==> config.mk <==
export PLATFORM = asap7
export DESIGN_NAME = result_bcd_display
export DESIGN_NICKNAME = d
export VERILOG_FILES = /design/src/rtl/result_bcd_display.sv
export SDC_FILE = /design/constraint.sdc
export NUM_CORES = 1
export LEC_CHECK = 0
export BUFFER_PORTS_ARGS = -buffer_cell BUFx2_ASAP7_75t_R
export CORE_MARGIN = 1
export CORE_UTILIZATION = 40
export CORNER = BC
export CTS_CLUSTER_DIAMETER = 5
export CTS_CLUSTER_SIZE = 25
export DETAILED_ROUTE_END_ITERATION = 10
export PLACE_DENSITY = 0.56
export SYNTH_ARGS = -nofsm -noshare
export SYNTH_HDL_FRONTEND = slang
export SYNTH_SLANG_ARGS = --single-unit
==> constraint.sdc <==
# times in ps, capacitances in fF
create_clock -name clk -period 260 [get_ports clk]
set_clock_uncertainty 5 [all_clocks]
set_input_delay 13 -clock clk [delete_from_list [all_inputs] [get_ports clk]]
set_output_delay 13 -clock clk [all_outputs]
set_load 2 [all_outputs]
==> src/rtl/result_bcd_display.sv <==
// Captures an 8-bit result on load, converts it to BCD by double dabble and
// scans it onto a 4-digit 7-segment display. Optional: LEADING_ZERO_BLANK_EN.
module result_bcd_display #(
    parameter int REFRESH_DIV = 50000
) (
    input  logic       clk,
    input  logic       rst,
    input  logic [7:0] dato,
    input  logic       load,
    output logic       busy,
    output logic       bcd_valid,
    output logic [6:0] sseg,
    output logic [3:0] an
);

    localparam int CNT_W = (REFRESH_DIV > 2) ? $clog2(REFRESH_DIV) : 1;

    typedef enum logic [1:0] {IDLE, CONV, DONE} state_t;

    state_t      state, state_next;
    logic [7:0]  shift_reg;
    logic [11:0] scratch;
    logic [3:0]  count;
    logic [3:0]  hundreds, tens, units;
    logic [CNT_W-1:0] refresh_cnt;
    logic [1:0]  digit_idx;
    logic [1:0]  idx_next;
    logic [3:0]  nib_next;
    logic        blank_next;
    logic        wrap;

    function automatic logic [11:0] add3(input logic [11:0] s);
        logic [11:0] r;
        for (int i = 0; i < 3; i++) begin
            r[i*4 +: 4] = (s[i*4 +: 4] >= 4'd5) ? s[i*4 +: 4] + 4'd3 : s[i*4 +: 4];
        end
        return r;
    endfunction

    function automatic logic [6:0] seg_decode(input logic [3:0] v, input logic blank);
        logic [6:0] s;
        if (blank) begin
            s = 7'b1111111;
        end else begin
            case (v)
                4'd0:    s = 7'b1000000;
                4'd1:    s = 7'b1111001;
                4'd2:    s = 7'b0100100;
                4'd3:    s = 7'b0110000;
                4'd4:    s = 7'b0011001;
                4'd5:    s = 7'b0010010;
                4'd6:    s = 7'b0000010;
                4'd7:    s = 7'b1111000;
                4'd8:    s = 7'b0000000;
                4'd9:    s = 7'b0010000;
                default: s = 7'b1111111;
            endcase
        end
        return s;
    endfunction

    // Conversion FSM: state register
    always_ff @(posedge clk) begin
        if (rst) state <= IDLE;
        else     state <= state_next;
    end

    always_comb begin
        state_next = state;
        case (state)
            IDLE:    if (load) state_next = CONV;
            CONV:    if (count == 4'd1) state_next = DONE;
            DONE:    state_next = IDLE;
            default: state_next = IDLE;
        endcase
    end

    always_comb begin
        busy = (state != IDLE);
    end

    // Shift-add-3 datapath; only meaningful while converting, so no reset
    always_ff @(posedge clk) begin
        if (state == IDLE && load) begin
            shift_reg <= dato;
            scratch   <= 12'd0;
            count     <= 4'd8;
        end else if (state == CONV) begin
            {scratch, shift_reg} <= {add3(scratch), shift_reg} << 1;
            count                <= count - 4'd1;
        end
    end

    always_ff @(posedge clk) begin
        if (rst) begin
            hundreds  <= 4'd0;
            tens      <= 4'd0;
            units     <= 4'd0;
            bcd_valid <= 1'b0;
        end else begin
            bcd_valid <= (state == DONE);
            if (state == DONE) begin
                {hundreds, tens, units} <= scratch;
            end
        end
    end

    // Display scan: digit selected for the slot that begins at the next wrap
    always_comb begin
        wrap       = (refresh_cnt == CNT_W'(REFRESH_DIV - 1));
        idx_next   = digit_idx + 2'd1;
        nib_next   = 4'd0;
        blank_next = 1'b0;
        case (idx_next)
            2'd0: nib_next = units;
            2'd1: begin
                nib_next = tens;
`ifdef LEADING_ZERO_BLANK_EN
                blank_next = (hundreds == 4'd0) && (tens == 4'd0);
`else
                blank_next = 1'b0;
`endif
            end
            2'd2: begin
                nib_next = hundreds;
`ifdef LEADING_ZERO_BLANK_EN
                blank_next = (hundreds == 4'd0);
`else
                blank_next = 1'b0;
`endif
            end
            default: blank_next = 1'b1;
        endcase
    end

    always_ff @(posedge clk) begin
        if (rst) begin
            refresh_cnt <= '0;
            digit_idx   <= 2'd0;
            an          <= 4'b1110;
            sseg        <= 7'b1000000;
        end else if (wrap) begin
            refresh_cnt <= '0;
            digit_idx   <= idx_next;
            an          <= ~(4'b0001 << idx_next);
            sseg        <= seg_decode(nib_next, blank_next);
        end else begin
            refresh_cnt <= refresh_cnt + CNT_W'(1);
        end
    end

endmodule

**Yosys cells after proc, flatten, opt, wreduce, memory -nomap -nowiden**

Memories as Yosys holds them, arrays and structs flattened.
Index checks and enable logic that the tools add are counted.

- Bits in registers: 68
- ROM bits: 112
- Input bits: 11
- Output and inout bits: 13
- Word-level logic and storage cells: 50
- Memories kept: 1

- $add $sub $neg: 6
- Order comparisons: 3
- Eq/ne operators: 8
- Shift operators: 1
- Multiplexer cells: 10
- Bitwise logic cells: 1
- Reduce and logical (&&, ||, !) cells: 8

Memories:

| memory | depth | bits a word | read ports | clocked after memory_dff | write ports | RTL line | text |
|---|---|---|---|---|---|---|---|
| (no name shown) | 16 | 7 | 1 | 0 | 0 | 45 | `case (v)` |

Operators by type and width:

| cell | count |
|---|---|
| $add 16x1->16 const B | 1 |
| $eq 16x16->1 const B | 1 |
| $mux 8 | 2 |
| $ge 4x3->1 const B | 3 |
| $pmux 4 s3 | 1 |
| $add 4x2->4 const B | 2 |
| $mux 4 | 2 |
| $mux 7 | 1 |
| $eq 2x1->1 const B | 2 |
| $eq 2x2->1 const B | 2 |
| $eq 4x1->1 const B | 1 |
| $logic_not 2->1 | 2 |
| $mux 2 | 2 |
| $ne 2x2->1 const B | 2 |
| $not 4->4 | 1 |
| $pmux 2 s2 | 1 |
| $reduce_bool 2->1 | 2 |
| $shl 1x2->4 const A | 1 |
| $sub 4x1->4 const B | 1 |
| $add 3x2->3 const B | 1 |
| $mux 3 | 1 |
| $reduce_or 3->1 | 1 |
| $add 2x1->2 const B | 1 |
| $reduce_and 2->1 | 1 |
| other kinds (2) | 2 |

**Logic depth before layout (Yosys ltp)**

Gate-level depths: netlist (run 1).
An unclocked memory read counts as a cell.

- Depth after elaboration: 5
- Depth in mapped cells: 8

**Worst setup path after synthesis (run 1)**

Ideal clock, no wire load.

- Kind: register to register
- Start point: reg refresh_cnt[0]
- End point: reg refresh_cnt[15]
- Arrival: 218.8 ps
- Data required time: 240.1 ps
- Setup slack: 21.3 ps
- Cell stages (with the launch flop): 7
- Clock period less this slack: 238.7 ps
- Cell sequence: DFFHQNx1 OR5x1 OR5x2 OR3x1 OR2x2 XOR2x2 AND2x4

- Word-level cells in the longest chain between the ends: 2

RTL lines:

| item | RTL line | text |
|---|---|---|
| from (decl) | 25 | `logic [CNT_W-1:0] refresh_cnt;` |
| from (signal assigned) | 148 | `refresh_cnt <= refresh_cnt + CNT_W'(1);` |
| branches (longest 2 deep; another with $add 16x1->16) | n/a |  |

Parallel ways; which one is timed is not known.
A chain may end at the register's enable or synchronous reset.

**Worst setup path after layout (run 1)**

- Start point: reg refresh_cnt[1]
- End point: reg refresh_cnt[15]

The elaborated chain is that of the path after synthesis.

==> out/metrics.cfg, run 1 <==
[cells_and_area]
fin_util_pct=46.9
final_net_count=417
syn_to_final_growth_pct=14.9
fillers=587
largest_reg_flops=16
diodes=0
drive_above_1_share_pct=30.7

[detailed_routing]
vias_per_cell=6.28
drc=0
first_pass_iters=3
num_vias=3071
routed_wl_um=750
ant_nets=0
drt_iter0_markers=94
wl_per_cell_um=1.53

[power]
cellLeakagePower_nw=33.6
power.density_mw_per_mm2=17200
power_mw=0.903
ir_worst_vdd_uv=5150

[worst_setup_path]
cp-start-kind=flop
crit_required_ps=294
rrSetupSlack_ps=29
max_stage_delay_ps=48
startpoint=refresh_cnt[1]
crit_path_end_kind=flop
worst_r2r_startpoint=refresh_cnt[1]
r2r.worst_path.cells=6
worstPathArrival_ps=266
crit_type=flop to flop
cp_slowest_cell=OR5x2
crit_chain=OR5x1 -> OR5x2 -> OR3x1 -> OR2x2 -> XOR2x2 -> AND2x4
worstPathMaxFanout=6

[sta]
fin_crit_sh_pct=89.0
rsz0062_at_grt=no
timing.final.ws_setup_ps=28.6
layout_min_cycle_time_ps=231
maxSlewHeadroom_pct=71.5
setup_violations=0
hold_viol=0
slew_viol_final=0
fin_tns_setup_ps=0
fmax_ghz=4.32
worst_pin_slew_ps=91.3

[clocking]
htreeDepth=3
cts_resized=0
post_cts.repair.setup_buffers=0
cts.sinks=68
clk_pin_slew_ps=16
cts_root_buf=BUFx4
clock_latency_ps=47
cts_tree=done
numCtsBuffers=9
clock_path_buffers=2

[synth]
yosysSeqAreaShare_pct=43.4
ys_ff_latch=68
postSynthCellCount=361
syn_nets=372
synth_area_um2=45.7
async_flop_share_pct=0
synth_top_area_share_pct=43.4
ys_types=26
synth_area_leaders=DFFHQNx1, NAND2x1, OA211x2, INVx1, AO21x1
syn_avg_cell_area_um2=0.127
synth_area_leader_cell=DFFHQNx1
yosysWarningCount=1
synthFlopType=DFFHQNx1

[place]
dpl.hpwl_um=533
io_buffers=23
place.gp.congestion=0.502
dpl_worst_slack_ps=24.9

[global_route]
first_global_vias=2992
overflow=0
grt.total_usage_pct=6.11
grt_pass1_wl_um=1320
grt_max_degree=23

[die]
start_util_pct=40.8
core_area_um2=112
rows=39
io_pins=24
die-area_um2=161
fp.dieH_um=12.7
fp.dieW_um=12.7

[hold_path]
whs_path_depth=5
hold_path.class=input port to flop
hold_start=rst

[run_status]
status=completed

[job]
maxCapViolCount=0

-- final cells by class --
cell class,instances,area [um2],share of cell area (%)
clock buffer,14,1.81,3.44
sequential,68,19.8,37.8
multi-input combinational,221,22.1,42.2
tap,78,2.27,4.33
inverter,53,2.32,4.42
timing repair buffer,53,3.99,7.61
clock inverter,2,0.146,0.278
-- timing repair --
item                                    4_1_cts  5_1_grt
endpoints found under the setup margin        0        0
endpoints found under the hold margin        10        0
hold buffers                                 21        0
-- stage by stage --
stage	hold WS, ps	instances	cell area [um2]
floorplan	4.33	361	45.7
CTS	6.03	489	52.5
global route	5.74	489	52.5
finish	7.08	489	52.5
detailed placement	21.5	452	49.0
global placement	21.4	452	49.0
-- placed cells by master (no fill, tap or decap), drive strengths merged --
master  count
OA211      21
DFFHQN     68
AOI22       3
OR4         9
NAND2      44
OR5         2
AO221       4
AO21       24
INV        55
AND3       23
BUF        67
OAI22       2
AO32       17
NOR2       13
AO22        3
XOR2        4
OR2        11
AND4        1
AND2       12
OA21        7
OR3        10
XNOR2       1
OAI21      10
-- Yosys cell counts, drive strengths merged (2+ instances only) --
cell and number:
NOR2 13, OA211 21, AOI22 3, BUF 19, NAND2 44, OR3 10, DFFHQN 68, AND2 12
AND3 23, INV 53, OR5 2, OR4 9, OAI22 2, AO32 17, AO221 4, XOR2 4
OA21 7, AO22 3, OR2 11, OAI21 10, AO21 24
-- kinds of logic (layout without fill, tap and decap cells) --
kind of cell / count (synthesis) / in the layout / synth area share, %
compound gates: 91 / 91 / 22.2
xor+xnor: 5 / 5 / 1.76
simple gates: 125 / 125 / 24.5
buf+inv: 72 / 122 / 8.14
flops: 68 / 68 / 43.4
-- final timing paths --
path	endpoint
max	refresh_cnt[15]
min	state[0]
min reg2reg	an[3]
max reg2reg	refresh_cnt[15]
-- per-layer routing --
| metal | wire length, um | part of all wire, % | track usage, % | vias up |
|---|---|---|---|---|
| M1 | - | - | - | 1325 |
| M3 | 356 | 47 | 11.7 | 87 |
| M2 | 346 | 46 | 14.3 | 1646 |
| M6 | 0 | 0 | 0 | 0 |
| M5 | 11 | 1.5 | 1.85 | 0 |
| M7 | 0 | 0 | 0 | - |
| M4 | 35 | 4.7 | 2.11 | 13 |
-- report_power, final --
group          switching (mW)  internal (mW)  leakage, nW  total [mW]
clock                   0.144          0.178         1.60       0.322
sequential             0.0226          0.437         10.9       0.459
combinational          0.0589         0.0629         21.1       0.122
-- critical path, delay by kind of cell (launching register included) --
family,cells,cell delay (ps)
xor+xnor,1,25
flops,1,47
simple gates,5,147
(Power assumes the default switching activity.)
==> inputs of run 2 (changes only) <==
Settings changed: GPL_TIMING_DRIVEN set to 0, RECOVER_POWER set to 25.
==> run 2 against run 1 <==
  * Sequential power is essentially flat
  * Worst hold slack better by 0.078 ps
  * Global-route usage is 0.16 points higher
  * Utilization is 0.91 points higher
  * Register-to-register slack got worse by 13 ps
  * Clock power rose by 16%
  * Sequential cell count did not move
  * Sequential share of layout area down 0.72 points
  * Power up 6.2%
  * Critical path type unchanged
  * Critical endpoint unchanged
  * Largest cell class unchanged
==> out/metrics.cfg, run 2 (synthesis results as in run 1) <==
[run_status]
status=completed

[sta]
fmax_ghz=4.10  ; -5.2%
hold_viol=0  ; unchanged
fin_tns_setup_ps=0  ; unchanged
setup_violations=0  ; unchanged
slew_viol_final=0  ; unchanged
worst_pin_slew_ps=65.2  ; -26.1 ps
rsz0062_at_grt=no
maxSlewHeadroom_pct=79.6  ; +8.2 points
fin_crit_sh_pct=93.9  ; +4.9 points
layout_min_cycle_time_ps=244  ; +12.6 ps
timing.final.ws_setup_ps=15.9  ; -12.6 ps

[detailed_routing]
m2_length_um=350  ; +1.2%
num_vias=3112  ; +1.3%
wl_m3_um=372  ; +4.5%
drc=0  ; unchanged
wl_per_cell_um=1.56  ; +1.9%
ant_nets=0  ; unchanged
routed_wl_um=780  ; +4.0%
first_pass_iters=4  ; +1
wl_m4_um=41  ; +17%
drt_iter0_markers=61  ; -35%
vias_per_cell=6.24  ; -0.70%

[die]
fp.dieH_um=12.7  ; unchanged
io_pins=24  ; unchanged
start_util_pct=40.8  ; unchanged
fp.dieW_um=12.7  ; unchanged
core_area_um2=112  ; unchanged
die-area_um2=161  ; unchanged
rows=39  ; unchanged

[place]
dpl_worst_slack_ps=11.5  ; -13.5 ps
dpl_cell_area_um2=49.6  ; +1.2%
dpl.cell_count=462  ; +2.2%
dpl.hpwl_um=550  ; +3.3%
io_buffers=23  ; unchanged
place.gp.congestion=0.521  ; +3.8%

[cells_and_area]
diodes=0  ; unchanged
final_cell_mix=DFFHQNx1, BUFx2, INVx1, NAND2x1, AO21x1
regArea_um2=19.8  ; unchanged
final_common_cell=DFFHQNx1
syn_to_final_growth_pct=17.2
fillers=576  ; -1.9%
stdcell_area_um2=53.5  ; +1.9%
finalNonFillerCells=499  ; +2.0%
largest_reg_flops=16  ; unchanged
final_net_count=428  ; +2.6%
drive_above_1_share_pct=32.3  ; +1.6 points
multi_input_area_um2=22.1  ; unchanged

[power]
pwr-share-clk_pct=39.0  ; +3.4 points
ir_worst_vdd_uv=5130  ; -0.48%
swShare_pct=24.1  ; -0.92 points
power_mw=0.959  ; +6.2%
p_int_mw=0.728  ; +7.5%
power.share.sequential_pct=47.5  ; -3.4 points
p_switching_mw=0.231  ; +2.3%
power.density_mw_per_mm2=17900  ; +4.2%
power_frac_comb_pct=13.5  ; about the same
cellLeakagePower_nw=34.5  ; +2.7%

[clocking]
numCtsBuffers=9  ; unchanged
cts_root_buf=BUFx4
cts_resized=0  ; unchanged
clock_latency_ps=47  ; about the same
clk_pin_slew_ps=18  ; about the same
htreeDepth=3  ; unchanged
clock_path_buffers=2  ; unchanged
cts.sinks=68  ; unchanged
cts_tree=done

[worst_setup_path]
cp_slowest_cell=OR5x2
cp-start-kind=flop
worstPathMaxFanout=6  ; unchanged
crit_type=flop to flop
max_stage_delay_ps=50  ; +2 ps
crit_path_end_kind=flop
crit_required_ps=297  ; +2 ps
crit_chain=OR5x1 -> OR5x2 -> OR3x1 -> OR2x2 -> XOR2x2 -> AND2x4
worstPathArrival_ps=281  ; +15 ps

[job]
maxCapViolCount=0  ; unchanged

[hold_path]
hold_path.class=input port to flop

[global_route]
grt_max_degree=12  ; -48%
first_global_vias=2982  ; -0.33%
grt_pass1_wl_um=1340  ; +1.2%
overflow=0  ; unchanged
grt.total_usage_pct=6.27  ; +0.16 points

run 2: cell types whose count changed in the layout (fill, tap and decap cells not counted), sizes merged:
cell / previous run / this run
BUF: 67 / 78
INV: 55 / 54
run 2: final cells by class:
class	count	share of cell area, %
multi-input cells	221	41.4
clock buffers	14	4.14
inverters	53	4.33
repair buffers	45	6.13
clock inverters	1	0.136
plain buffers	19	2.62
flip-flops and latches	68	37.0
well taps	78	4.25
run 2: power by group through the flow:
stage	clock network (mW)	logic (mW)	registers (mW)
floorplan	0	0.106	0.468
global placement	0	0.119	0.470
detailed placement	0	0.120	0.470
CTS	0.378	0.130	0.456
global route	0.391	0.137	0.457
finish	0.374	0.129	0.456
run 2: per-layer routing:
| metal | share of wire (%) | vias up | GRT usage, % |
|---|---|---|---|
| M7 | 0 | - | 0 |
| M6 | 0 | 0 | 0 |
| M5 | 1.9 | 0 | 2.03 |
| M4 | 5.3 | 17 | 2.36 |
| M2 | 45 | 1670 | 14.5 |
| M1 | - | 1346 | - |
| M3 | 48 | 79 | 11.9 |
run 2: what timing repair did:
action	in CTS	in global routing
setup buffers	0	0
endpoints found under the hold margin	11	0
hold buffers	22	0
run 2: worst max-delay path: cells and delay by family (launching register included):
kind             cells  cell delay (ps)
XOR/XNOR             1               25
AND/OR/NAND/NOR      5              157
flip-flops           1               50
run 2: path summary, 6_finish.rpt:
check / start / end / slack (ps) / cells after the start
hold reg to reg: sseg[6] / sseg[6] / 30 / 1
setup / recovery: refresh_cnt[0] / refresh_cnt[15] / 16 / 6
setup reg to reg: refresh_cnt[0] / refresh_cnt[15] / 16 / 6
hold / removal: rst / state[0] / 7 / 5
run 2: stage by stage:
stage | hold WS, ps | utilization [%]
after global placement | 22.7 | 44.3
after CTS | 6.57 | 47.8
after global routing | 5.70 | 47.8
after detailed placement | 23.1 | 44.3
final | 7.16 | 47.8
after floorplan | 4.33 | -
